## src/rtl/mem_arbiter.sv

```systemverilog
// ---------------------------------------------------------------------------
// mem_arbiter: shares one single-port RAM among bootloader, fetch and data ports
// Revision: 1.0
// ---------------------------------------------------------------------------
`default_nettype none

module mem_arbiter #(
  parameter int AW = 10,
  parameter int DW = 16
) (
  input  logic          clk,
  input  logic          rst_n,
  input  logic          booting,
  input  logic          boot_we,
  input  logic [AW-1:0] boot_addr,
  input  logic [DW-1:0] boot_wdata,
  input  logic          if_req,
  input  logic [AW-1:0] if_addr,
  output logic          if_gnt,
  output logic          if_rvalid,
  output logic [DW-1:0] if_rdata,
  input  logic          d_req,
  input  logic          d_we,
  input  logic [AW-1:0] d_addr,
  input  logic [DW-1:0] d_wdata,
  output logic          d_gnt,
  output logic          d_rvalid,
  output logic [DW-1:0] d_rdata,
  output logic [AW-1:0] ram_addr,
  output logic          ram_we,
  output logic [DW-1:0] ram_wdata,
  input  logic [DW-1:0] ram_rdata,
  output logic [15:0]   conflicts
);

  typedef enum logic {
    ST_BOOT = 1'b0,
    ST_RUN  = 1'b1
  } state_t;

  state_t        state_q, state_d;
  logic          last_d_q, last_d_d;   // 1: data port was granted most recently
  logic          if_rvalid_q, if_rvalid_d;
  logic          d_rvalid_q, d_rvalid_d;
  logic [15:0]   conflicts_q, conflicts_d;
  logic [AW-1:0] addr_q, addr_d;

  always_ff @(posedge clk or negedge rst_n) begin
    if (!rst_n) begin
      state_q     <= ST_BOOT;
      last_d_q    <= 1'b1;
      if_rvalid_q <= 1'b0;
      d_rvalid_q  <= 1'b0;
      conflicts_q <= 16'd0;
      addr_q      <= '0;
    end else begin
      state_q     <= state_d;
      last_d_q    <= last_d_d;
      if_rvalid_q <= if_rvalid_d;
      d_rvalid_q  <= d_rvalid_d;
      conflicts_q <= conflicts_d;
      addr_q      <= addr_d;
    end
  end

  always_comb begin
    state_d     = booting ? ST_BOOT : ST_RUN;
    last_d_d    = last_d_q;
    if_rvalid_d = 1'b0;
    d_rvalid_d  = 1'b0;
    conflicts_d = conflicts_q;
    if_gnt      = 1'b0;
    d_gnt       = 1'b0;
    ram_we      = 1'b0;
    ram_addr    = addr_q;
    ram_wdata   = d_wdata;

    if (state_q == ST_BOOT) begin
      ram_addr  = boot_addr;
      ram_we    = boot_we;
      ram_wdata = boot_wdata;
    end else begin
      // On contention the port that lost last time wins now.
      if (if_req && (!d_req || last_d_q)) begin
        if_gnt = 1'b1;
      end else if (d_req) begin
        d_gnt = 1'b1;
      end

      if (if_gnt) begin
        ram_addr    = if_addr;
        last_d_d    = 1'b0;
        if_rvalid_d = 1'b1;
      end else if (d_gnt) begin
        ram_addr   = d_addr;
        ram_we     = d_we;
        last_d_d   = 1'b1;
        d_rvalid_d = ~d_we;
      end

      if (if_req && d_req && (conflicts_q != 16'hFFFF)) begin
        conflicts_d = conflicts_q + 16'd1;
      end
    end

    addr_d = ram_addr;
  end

  assign if_rvalid = if_rvalid_q;
  assign d_rvalid  = d_rvalid_q;
  assign if_rdata  = ram_rdata;
  assign d_rdata   = ram_rdata;
  assign conflicts = conflicts_q;

endmodule

`default_nettype wire

```

## config.mk

```make
export PLATFORM = ihp-sg13g2
export DESIGN_NAME = mem_arbiter
export DESIGN_NICKNAME = d
export VERILOG_FILES = /design/src/rtl/mem_arbiter.sv
export SDC_FILE = /design/constraint.sdc
export NUM_CORES = 1
export LEC_CHECK = 0
export BUFFER_PORTS_ARGS = -buffer_cell sg13g2_buf_2
export CORE_MARGIN = 20
export CORE_UTILIZATION = 28
export CTS_BUF_LIST = sg13g2_buf_8
export CTS_CLUSTER_DIAMETER = 60
export DETAILED_ROUTE_END_ITERATION = 10
export SYNTH_ARGS = -nofsm -noshare
export SYNTH_HDL_FRONTEND = slang
export SYNTH_SLANG_ARGS = --single-unit
export TNS_END_PERCENT = 10
```

## constraint.sdc

```tcl
create_clock -name clk -period 1.85 [get_ports clk]
set_clock_uncertainty 0.15 [all_clocks]
set_input_delay 0.555 -clock clk [delete_from_list [all_inputs] [get_ports clk]]
set_output_delay 0.555 -clock clk [all_outputs]
set_load 0.01 [all_outputs]
```

# Word-level counts from Yosys, hierarchy flattened

Index checks and enable logic that the tools add are counted.

Add/subtract/negate cells: 1
Eq/ne operators: 1
Multiplexer cells: 22
Bitwise gates (word level): 1
Reductions and logical operators: 8

Operator list:

| kind                                          | count |
|---|---|
| 2-to-1 mux 10 bit                             | 3 |
| 2-to-1 mux 1 bit                              | 18 |
| adder 16 x 1 -> 16 bit, second input constant | 1 |
| 2-to-1 mux 16 bit                             | 1 |
| != test 16 bit, second input constant         | 1 |
| AND reduction 2 bit                           | 2 |
| logical AND 1 bit                             | 3 |
| nonzero test 2 bit                            | 1 |
| zero test 1 bit                               | 1 |
| logical OR 1 bit                              | 1 |
| inverter 1 bit                                | 1 |

Register bits: 30
Input bits: 85
Output and inout port bits: 79
Logic and storage cells: 39

# Logic depth before layout (Yosys ltp)

Gate-level depths: netlist of the first run.

Depth after elaboration: 8
Depth in mapped cells: 5
Mapped depth without buffers: 4

# Worst setup path after synthesis of the first run

OpenSTA, ideal clock, no wires.

Path type: input to output
From: in if_req
To: out ram_addr[2]
Arrival time: 1.282 ns
Required time: 1.145 ns
Slack: -0.137 ns
Stages on the path: 5
Path buffers: 1
Path through: inv_1 a21oi_1 buf_1 mux2_1 mux2_1

Longest elaborated chain between the ends: 6
Elaborated cells on any way between the ends: 8
Those cells by class: 7 x mux; 1 x reduce/logical

RTL lines:

| what                | line | RTL |
|---|---|---|
| start, declared     | 17   | `input logic if_req,` |
| logical AND 1 bit * | 84   | `if (if_req && (!d_req \|\| last_d_q)) begin` |
| 2-to-1 mux 1 bit    | 84   |  |
| 2-to-1 mux 1 bit    | 78   | `if (state_q == ST_BOOT) begin` |
| 2-to-1 mux 10 bit   | 94   | `end else if (d_gnt) begin` |
| 2-to-1 mux 10 bit * | 90   | `if (if_gnt) begin` |
| 2-to-1 mux 10 bit * | 78   |  |
| end, declared       | 29   | `output logic [AW-1:0] ram_addr,` |

Mark *: on every way between the ends. The rest lies on a longest branch, timed or not. The select of a mux whose other input is x is not followed.

# Final worst setup path of the first run

From: in d_req
To: out ram_addr[0]

Longest elaborated chain between the ends: 8
Elaborated cells on any way between the ends: 11
Those cells by class: 8 x mux; 3 x reduce/logical

RTL lines:

| what                | line | RTL |
|---|---|---|
| start, declared     | 22   | `input logic d_req,` |
| zero test 1 bit     | 84   |  |
| logical OR 1 bit    | 84   |  |
| logical AND 1 bit   | 84   |  |
| 2-to-1 mux 1 bit    | 84   |  |
| 2-to-1 mux 1 bit    | 78   |  |
| 2-to-1 mux 10 bit   | 94   |  |
| 2-to-1 mux 10 bit * | 90   |  |
| 2-to-1 mux 10 bit * | 78   |  |

Marks and branches as above.

==> impl_metrics.env, run 1 <==
export IMPL_hold_buffers=0
export IMPL_clkSinkCount=30
export IMPL_setup_slack_ps=-119
export IMPL_clk_latency_ps=170
export IMPL_final_cell_mix="buf_2 (121), mux2_1 (50), dfrbpq_1 (30)"
export IMPL_ys_seq_area_share_pct=44.6
export IMPL_cts_tree="done"
export IMPL_firstDrtPassIters=4
export IMPL_crit_buf_inv=4
export IMPL_vias=1618
export IMPL_slew_headroom_pct=88.4
export IMPL_dp_cells=289
export IMPL_synth_avg_cell_area_um2=17.9
export IMPL_setup_tns_final_ps=-900
export IMPL_ant_nets=0
export IMPL_syn_inst=184
export IMPL_power_density_mw_per_mm2=401
export IMPL_taps=0
export IMPL_die_w_um=149
export IMPL_cts_path_max_buffers=2
export IMPL_drv_fanout=0
export IMPL_worstHoldStart="conflicts[3]$_DFFE_PN0P_"
export IMPL_p_clk_share_pct=28.4
export IMPL_startpoint="d_req"
export IMPL_drtIter0Drc=48
export IMPL_core_area_mm2=0.0110
export IMPL_status="finished with violations"
export IMPL_critPathMaxFanout=8
export IMPL_drc_errors=0
export IMPL_post_drt_wl_per_cell_um=28.0
export IMPL_grt_pass1_wl_um=13000
export IMPL_maxSlewViolCount=0
export IMPL_r2r_setup_slack_ps=240
export IMPL_nNetsFinal=398
export IMPL_crit_cells=7
export IMPL_finalSetupViolCount=11
export IMPL_start_util_pct=29.9
export IMPL_min_period_over_period_pct=106
export IMPL_drive_above_1_share_pct=46.3
export IMPL_cts_buffers_inserted=9
export IMPL_tightestPinTransition_ps=290
export IMPL_max_vdd_ir_drop_mv=4.32
export IMPL_combPwrFrac_pct=18.5
export IMPL_cp_cell_sequence="buf_8 > a21oi_2 > buf_2 > buf_8 > mux2_1 > mux2_1 > buf_2"
export IMPL_synth_fp_nets=269
export IMPL_dieHeight_um=149
export IMPL_syn_cell_area_mm2=0.00330
export IMPL_synth_seq_cells=30
export IMPL_hold_viol=0
export IMPL_path_class="in2out"
export IMPL_n_antenna_cell=0
export IMPL_io_buffers=115
export IMPL_mostFrequentLayoutCell="buf_2"
export IMPL_cp_required_ps=1140
export IMPL_slowest_stage="mux2_1"
export IMPL_critPathTopFamily="buffers and inverters"
export IMPL_ys_flop_type="dfrbpq_1"
export IMPL_ios=164
export IMPL_power_switching_w=0.000366
export IMPL_fill_cells=684
export IMPL_holdWs_ps=154
export IMPL_power_share_sequential_pct=53.1
export IMPL_placed_cell_area_mm2=0.00434
export IMPL_r2r_start="last_d_q$_DFFE_PN1P_"
export IMPL_p_int_w=0.00154
export IMPL_totalWireLength_um=8750
export IMPL_syn2layout_area_growth_pct=44.5
export IMPL_die_area_mm2=0.0221
export IMPL_layout_min_cycle_time_ps=1970
export IMPL_grt_max_degree=9
export IMPL_std_cell_rows=27
export IMPL_stdcell_count=313
export IMPL_grt_use_total_pct=5.48
export IMPL_regToRegEndpoint="addr_q[7]$_DFF_PN0_"
export IMPL_antenna_found_initial=0
export IMPL_cts_root_buf="buf_8"
export IMPL_min_path_type="reg2reg"
export IMPL_grt_pass1_vias=1806
export IMPL_rr_worst_depth=14
export IMPL_maxCapViolations=0
export IMPL_swShare_pct=19.2
export IMPL_routed_via_density=5.17
export IMPL_final_area_mm2=0.00476
export IMPL_violations="negative setup slack"
export IMPL_gp_congestion=0.573
export IMPL_ys_warn_count=1
export IMPL_clock_fmax_ghz=0.508
export IMPL_cp_endpoint="ram_addr[0]"
export IMPL_rsz0062_at_grt="true"
export IMPL_cts_max_level=3
export IMPL_clkTransAtPathRegs_ps=20
export IMPL_cellLeakagePower_nw=425
export IMPL_worstSetupEndpointType="output pin"
export IMPL_grt_overflow_total=0
export IMPL_worstSetupStartpointType="primary input"
export IMPL_synth_cell_type_count=24
export IMPL_cpPeakStageDelay_ps=160
export IMPL_cp_data_arrival_time_ps=1260
export IMPL_hpwlAfterDp_um=7330
==> cells in the mapped netlist (2+ instances only) <==
| master | count | area (um^2) |
|---|---|---|
| buf_1 | 37 | 269 |
| nor2b_1 | 3 | 27.2 |
| nand4_1 | 6 | 65.3 |
| nand2b_1 | 2 | 18.1 |
| nand3_1 | 6 | 54.4 |
| xnor2_1 | 3 | 43.5 |
| nor3_1 | 2 | 18.1 |
| and4_1 | 2 | 29.0 |
| inv_1 | 3 | 16.3 |
| and2_1 | 4 | 36.3 |
| dfrbpq_1 | 30 | 1470 |
| nand2_1 | 10 | 72.6 |
| mux2_1 | 50 | 907 |
| a21oi_1 | 10 | 90.7 |
| nor2_1 | 7 | 50.8 |
==> how the worst min path moves through the flow <==
| stage | endpoint | slack [ps] | depth (start not counted) |
|---|---|---|---|
| after global placement | conflicts[3]$_DFFE_PN0P_ | 150 | 2 |
| after global routing | conflicts[9]$_DFFE_PN0P_ | 190 | 1 |
| after detailed placement | conflicts[15]$_DFFE_PN0P_ | 150 | 1 |
| final | conflicts[3]$_DFFE_PN0P_ | 150 | 2 |
| after CTS | conflicts[15]$_DFFE_PN0P_ | 160 | 1 |
| after floorplan | last_d_q$_DFFE_PN1P_ | 130 | 1 |
==> per-stage QoR <==
| step | power [W] | worst slack (ps) | utilization [%] |
|---|---|---|---|
| 2_1_floorplan | 0.00119 | 17.7 | - |
| 3_3_place_gp | 0.00135 | -91.4 | 39.4 |
| 3_5_place_dp | 0.00136 | -102 | 39.4 |
| 4_1_cts | 0.00193 | -69.0 | 42.9 |
| 5_1_grt | 0.00200 | -159 | 43.2 |
| 6_report | 0.00191 | -119 | 43.2 |
==> layout make-up <==
class                      count  area (um^2)  share of cell area, %
timing repair buffer         155         1500                   31.4
clock buffer                   9          212                   4.46
inverter                       3         21.8                  0.457
clock inverter                 2         10.9                  0.229
sequential                    30         1470                   30.9
multi-input combinational    114         1550                   32.6
==> sequential cells by signal, summed over array words and instances, names as in the netlist <==
signal / flops
conflicts: 16
addr_q: 10
d_rvalid: 1
if_rvalid: 1
last_d_q: 1
state_q: 1
==> routing by layer <==
layer | GRT usage, % | share of wire (%) | routed length [um]
Metal5 | 0 | 0 | 0
Metal4 | 0.127 | 1.4 | 123
Metal3 | 8.11 | 44 | 3820
Metal2 | 14.5 | 55 | 4810
==> power groups by stage <==
stage / clock (W) / combinational, W / sequential (W)
2_1_floorplan: 0 / 0.000165 / 0.00102
3_3_place_gp: 0 / 0.000331 / 0.00102
3_5_place_dp: 0 / 0.000334 / 0.00102
4_1_cts: 0.000558 / 0.000354 / 0.00102
5_1_grt: 0.000583 / 0.000389 / 0.00102
6_report: 0.000543 / 0.000354 / 0.00101
==> cells by family after synthesis <==
group,after synthesis,share of synthesized area (%)
AO/OA/AOI/OAI,12,3.41
XOR/XNOR,3,1.32
buffers and inverters,40,8.64
flip-flops,30,44.6
multiplexers,51,28.1
AND/OR/NAND/NOR,48,13.9
==> worst reg2reg max path, delay by kind of cell (launching register included) <==
kind                   cells  stage delay (ps)
DFF                        1              200
buffers and inverters     11              760
AOI/OAI and AO/OA          1              110
muxes                      2              290
==> what timing repair did <==
item	4_1_cts	5_1_grt
gates resized for setup	8	10
pin swaps	1	0
setup buffers	14	1
setup endpoints to repair	11	12
(Power assumes the default switching activity.)
==> run 2: changes to the inputs <==
PLACE_DENSITY = 0.69   (was not set)
SKIP_CTS_REPAIR_TIMING = 1   (was not set)
==> run 2 against run 1 <==
The run still ends with negative setup slack unresolved; flip-flop and latch count stayed put; via count is 1.4% higher; first-iteration DRC count is 73% higher; register-to-register slack better by 200 ps; critical endpoint is now ram_addr[8]; highest routed layer unchanged.
==> impl_metrics.env, run 2 (synthesis results as in run 1) <==
export IMPL_cellLeakagePower_nw=430
export IMPL_drc_errors=0
export IMPL_max_vdd_ir_drop_mv=9.66
export IMPL_die_area_mm2=0.0221
export IMPL_vias=1641
export IMPL_worstSetupEndpointType="output pin"
export IMPL_grt_use_total_pct=5.17
export IMPL_power_switching_w=0.000368
export IMPL_post_drt_wl_per_cell_um=29.0
export IMPL_cp_required_ps=1140
export IMPL_cts_tree="done"
export IMPL_cp_common_cell="mux2_1"
export IMPL_metal3_length_um=3860
export IMPL_tightestPinTransition_ps=314
export IMPL_taps=0
export IMPL_p_clk_share_pct=28.6
export IMPL_core_area_mm2=0.0110
export IMPL_setup_slack_ps=-113
export IMPL_critPathMaxFanout=4
export IMPL_start_util_pct=29.9
export IMPL_std_cell_rows=27
export IMPL_antenna_found_initial=0
export IMPL_min_period_over_period_pct=106
export IMPL_final_cell_mix="buf_2 (115), mux2_1 (50), dfrbpq_1 (30)"
export IMPL_io_buffers=115
export IMPL_maxSlewViolCount=0
export IMPL_largest_reg_flops=16
export IMPL_clkSinkCount=30
export IMPL_syn2layout_area_growth_pct=41.3
export IMPL_power_share_sequential_pct=53.3
export IMPL_setup_tns_final_ps=-1040
export IMPL_cts_buffers_inserted=9
export IMPL_cp_data_arrival_time_ps=1260
export IMPL_gp_congestion=0.571
export IMPL_path_class="in2out"
export IMPL_hpwlAfterDp_um=7410
export IMPL_dr_max_layer_used="Metal4"
export IMPL_swShare_pct=19.3
export IMPL_combPwrFrac_pct=18.1
export IMPL_maxCapViolations=0
export IMPL_dp_slack_ps=-145
export IMPL_wl_metal4_um=104
export IMPL_clk_latency_ps=170
export IMPL_dieHeight_um=149
export IMPL_status="finished with violations"
export IMPL_grt_pass1_wl_um=12100
export IMPL_worstSetupStartpointType="primary input"
export IMPL_totalWireLength_um=8720
export IMPL_ant_nets=0
export IMPL_die_w_um=149
export IMPL_n_antenna_cell=0
export IMPL_metal2Wirelength_um=4750
export IMPL_grt_overflow_total=0
export IMPL_violations="negative setup slack"
export IMPL_routed_via_density=5.45
export IMPL_mostFrequentLayoutCell="buf_2"
export IMPL_firstDrtPassIters=4
export IMPL_cpPeakStageDelay_ps=170
export IMPL_rsz0062_at_grt="true"
export IMPL_final_area_mm2=0.00466
export IMPL_grt_pass1_vias=1683
export IMPL_grt_max_degree=9
export IMPL_cp_cell_sequence="buf_16 > inv_8 > a21oi_2 > buf_8 > mux2_1 > mux2_1 > buf_2"
export IMPL_hold_viol=0
export IMPL_finalSetupViolCount=11
export IMPL_placed_cell_area_mm2=0.00432
export IMPL_min_path_type="reg2reg"
export IMPL_cts_path_max_buffers=2
export IMPL_clock_fmax_ghz=0.509
export IMPL_cts_max_level=3
export IMPL_nNetsFinal=386
export IMPL_power_density_mw_per_mm2=408
export IMPL_drtIter0Drc=83
export IMPL_power_w=0.00190
export IMPL_clkTransAtPathRegs_ps=20
export IMPL_drv_fanout=0
export IMPL_layout_min_cycle_time_ps=1960
export IMPL_slowest_stage="mux2_1"
export IMPL_ios=164
export IMPL_drive_above_1_share_pct=45.8
export IMPL_p_int_w=0.00153
export IMPL_cts_root_buf="buf_8"
export IMPL_slew_headroom_pct=87.5
-- run 2: cell count changes in the layout (fill, tap and decap cells not counted), sizes merged --
cell  delta
buf     -12
-- run 2: cell type report --
class / instances / area [um^2]
flip-flops and latches: 30 / 1470
inverters: 3 / 29.0
clock buffers: 9 / 212
clock inverters: 2 / 10.9
fillers: 691 / 6360
multi-input cells: 114 / 1550
repair buffers: 143 / 1390
-- run 2: final timing paths --
kind / slack, ps / to / start / cells after the start
setup / recovery: -110 / ram_addr[8] / if_req / 7
hold / removal: 150 / conflicts[3]$_DFFE_PN0P_ / conflicts[3]$_DFFE_PN0P_ / 2
setup reg to reg: 440 / conflicts[14]$_DFFE_PN0P_ / conflicts[2]$_DFFE_PN0P_ / 4
hold reg to reg: 150 / conflicts[3]$_DFFE_PN0P_ / conflicts[3]$_DFFE_PN0P_ / 2
max in group asynchronous: 780 / if_rvalid$_DFF_PN0_ / rst_n / 2
min in group asynchronous: 470 / addr_q[9]$_DFF_PN0_ / rst_n / 1
-- run 2: metal layers --
layer	track usage, %	up-vias
Metal3	7.74	30
Metal4	0.0846	0
Metal5	0	-
Metal1	-	880
Metal2	13.6	731
-- run 2: power groups by stage --
stage | registers (W) | clock network (W) | logic [W]
floorplan | 0.00102 | 0 | 0.000165
global placement | 0.00102 | 0 | 0.000328
detailed placement | 0.00102 | 0 | 0.000333
CTS | 0.00102 | 0.000555 | 0.000335
global route | 0.00102 | 0.000579 | 0.000373
finish | 0.00101 | 0.000544 | 0.000345
-- run 2: worst max-delay path, delay by kind of cell --
kind,cells,cell delay [ps]
AO/OA/AOI/OAI,1,130
buffers and inverters,4,280
multiplexers,2,300
-- run 2: metrics by stage --
step | cells | util (%) | hold WS [ps]
final | 301 | 42.3 | 150
after global routing | 301 | 42.3 | 180
after CTS | 299 | 41.2 | 156
after detailed placement | 288 | 39.2 | 151
after global placement | 288 | 39.2 | 144
after floorplan | 184 | - | 131
==> run 3: changes to the inputs <==
CORE_ASPECT_RATIO = 0.75   (was not set)
SETUP_SLACK_MARGIN = 0.5   (was not set)
==> run 3 against run 2 <==
The run still ends with negative setup slack unresolved; routed wire length increased by 2.9%; fmax increased by 2.0%; clock power decreased by 0.7%; total power increased by 0.18%; sequential share of layout area decreased by 0.29 points; utilization decreased by 0.69 points; critical path depth unchanged; largest cell class unchanged.
==> impl_metrics.env, run 3 (synthesis results as in run 1) <==
export IMPL_status="finished with violations"
export IMPL_violations="negative setup slack"
export IMPL_slew_headroom_pct=87.0
export IMPL_die_w_um=165
export IMPL_finalSetupViolCount=10
export IMPL_critPathMaxFanout=6
export IMPL_finalCoreUtilization_pct=41.6
export IMPL_drive_above_1_share_pct=49.0
export IMPL_ant_nets=0
export IMPL_cts_buffers_inserted=9
export IMPL_dp_cells=284
export IMPL_routed_via_density=5.39
export IMPL_maxSlewViolCount=0
export IMPL_antenna_found_initial=0
export IMPL_min_path_type="reg2reg"
export IMPL_hold_viol=0
export IMPL_vias=1606
export IMPL_std_cell_rows=24
export IMPL_io_buffers=115
export IMPL_cts_tree="done"
export IMPL_syn2layout_area_growth_pct=42.8
export IMPL_rsz0062_at_grt="true"
export IMPL_die_area_mm2=0.0221
export IMPL_mostFrequentLayoutCell="buf_2"
export IMPL_worstSetupStartpointType="primary input"
export IMPL_clk_latency_ps=170
export IMPL_drc_errors=0
export IMPL_cp_required_ps=1140
export IMPL_setup_slack_ps=-74.3
export IMPL_ios=164
export IMPL_cellLeakagePower_nw=446
export IMPL_clkTransAtPathRegs_ps=20
export IMPL_stdcell_count=298
export IMPL_cts_max_level=3
export IMPL_grt_pass1_vias=1770
export IMPL_nNetsFinal=383
export IMPL_firstDrtPassIters=4
export IMPL_totalWireLength_um=8970
export IMPL_final_cell_mix="buf_2 (114), mux2_1 (50), dfrbpq_1 (29)"
export IMPL_hpwlAfterDp_um=7680
export IMPL_worstSetupEndpointType="output pin"
export IMPL_maxCapViolations=0
export IMPL_clkSinkCount=30
export IMPL_clock_fmax_ghz=0.520
export IMPL_tightestPinTransition_ps=325
export IMPL_largest_reg_flops=16
export IMPL_n_antenna_cell=0
export IMPL_dieHeight_um=134
export IMPL_drtIter0Drc=72
export IMPL_max_vdd_ir_drop_mv=6.38
export IMPL_min_period_over_period_pct=104
export IMPL_path_class="in2out"
export IMPL_post_drt_wl_per_cell_um=30.1
export IMPL_grt_overflow_total=0
export IMPL_start_util_pct=29.1
export IMPL_drv_fanout=0
export IMPL_layout_min_cycle_time_ps=1920
export IMPL_power_density_mw_per_mm2=405
export IMPL_cts_root_buf="buf_8"
export IMPL_gp_congestion=0.624
export IMPL_grt_max_degree=9
export IMPL_core_area_mm2=0.0113
export IMPL_cp_data_arrival_time_ps=1220
export IMPL_cts_path_max_buffers=2
export IMPL_grt_pass1_wl_um=12800
export IMPL_taps=0
export IMPL_grt_use_total_pct=5.41
## run 3: cell type report
class	count	area [um^2]
multi-input cells	114	1580
inverters	3	29.0
clock inverters	2	10.9
clock buffers	9	212
fillers	711	6610
repair buffers	140	1410
flip-flops and latches	30	1470
## run 3: worst max-delay path, stage by stage
cell and delay [ps]:
buf_16 50, inv_8 20, a21oi_2 90, buf_8 110, mux2_1 160, mux2_1 130
buf_2 100
## run 3: per-layer routing
layer   global-route usage (%)  up-vias  routed length (um)
Metal5                       0        -                   0
Metal4                   0.124        0                  58
Metal3                    9.06       15                4200
Metal2                    12.8      721                4720
Metal1                       -      870                   -
## run 3: final timing paths
kind,from,to,slack (ps),depth (start not counted)
max,if_req,ram_addr[9],-70,7
min,conflicts[3]$_DFFE_PN0P_,conflicts[3]$_DFFE_PN0P_,150,2
max reg2reg,conflicts[2]$_DFFE_PN0P_,conflicts[14]$_DFFE_PN0P_,430,4
min reg2reg,conflicts[3]$_DFFE_PN0P_,conflicts[3]$_DFFE_PN0P_,150,2
max in group asynchronous,rst_n,state_q$_DFF_PN0_,750,2
min in group asynchronous,rst_n,conflicts[7]$_DFFE_PN0P_,480,1
## run 3: metrics by stage
stage | TNS (ps) | power, W | hold WS [ps] | worst slack, ps | instance area (um^2)
after floorplan | 0 | 0.00119 | 131 | 61.5 | 3340
after global placement | -965 | 0.00135 | 147 | -113 | 4310
after detailed placement | -1210 | 0.00136 | 139 | -135 | 4310
after CTS | -1230 | 0.00191 | 146 | -137 | 4540
after global routing | -1030 | 0.00198 | 173 | -128 | 4710
final | -619 | 0.00191 | 145 | -74.3 | 4710
## run 3: power by group
part	switching [W]	internal, W	total, W
clock network	0.000181	0.000359	0.000540
registers	0.0000415	0.000974	0.00102
logic	0.000144	0.000206	0.000350
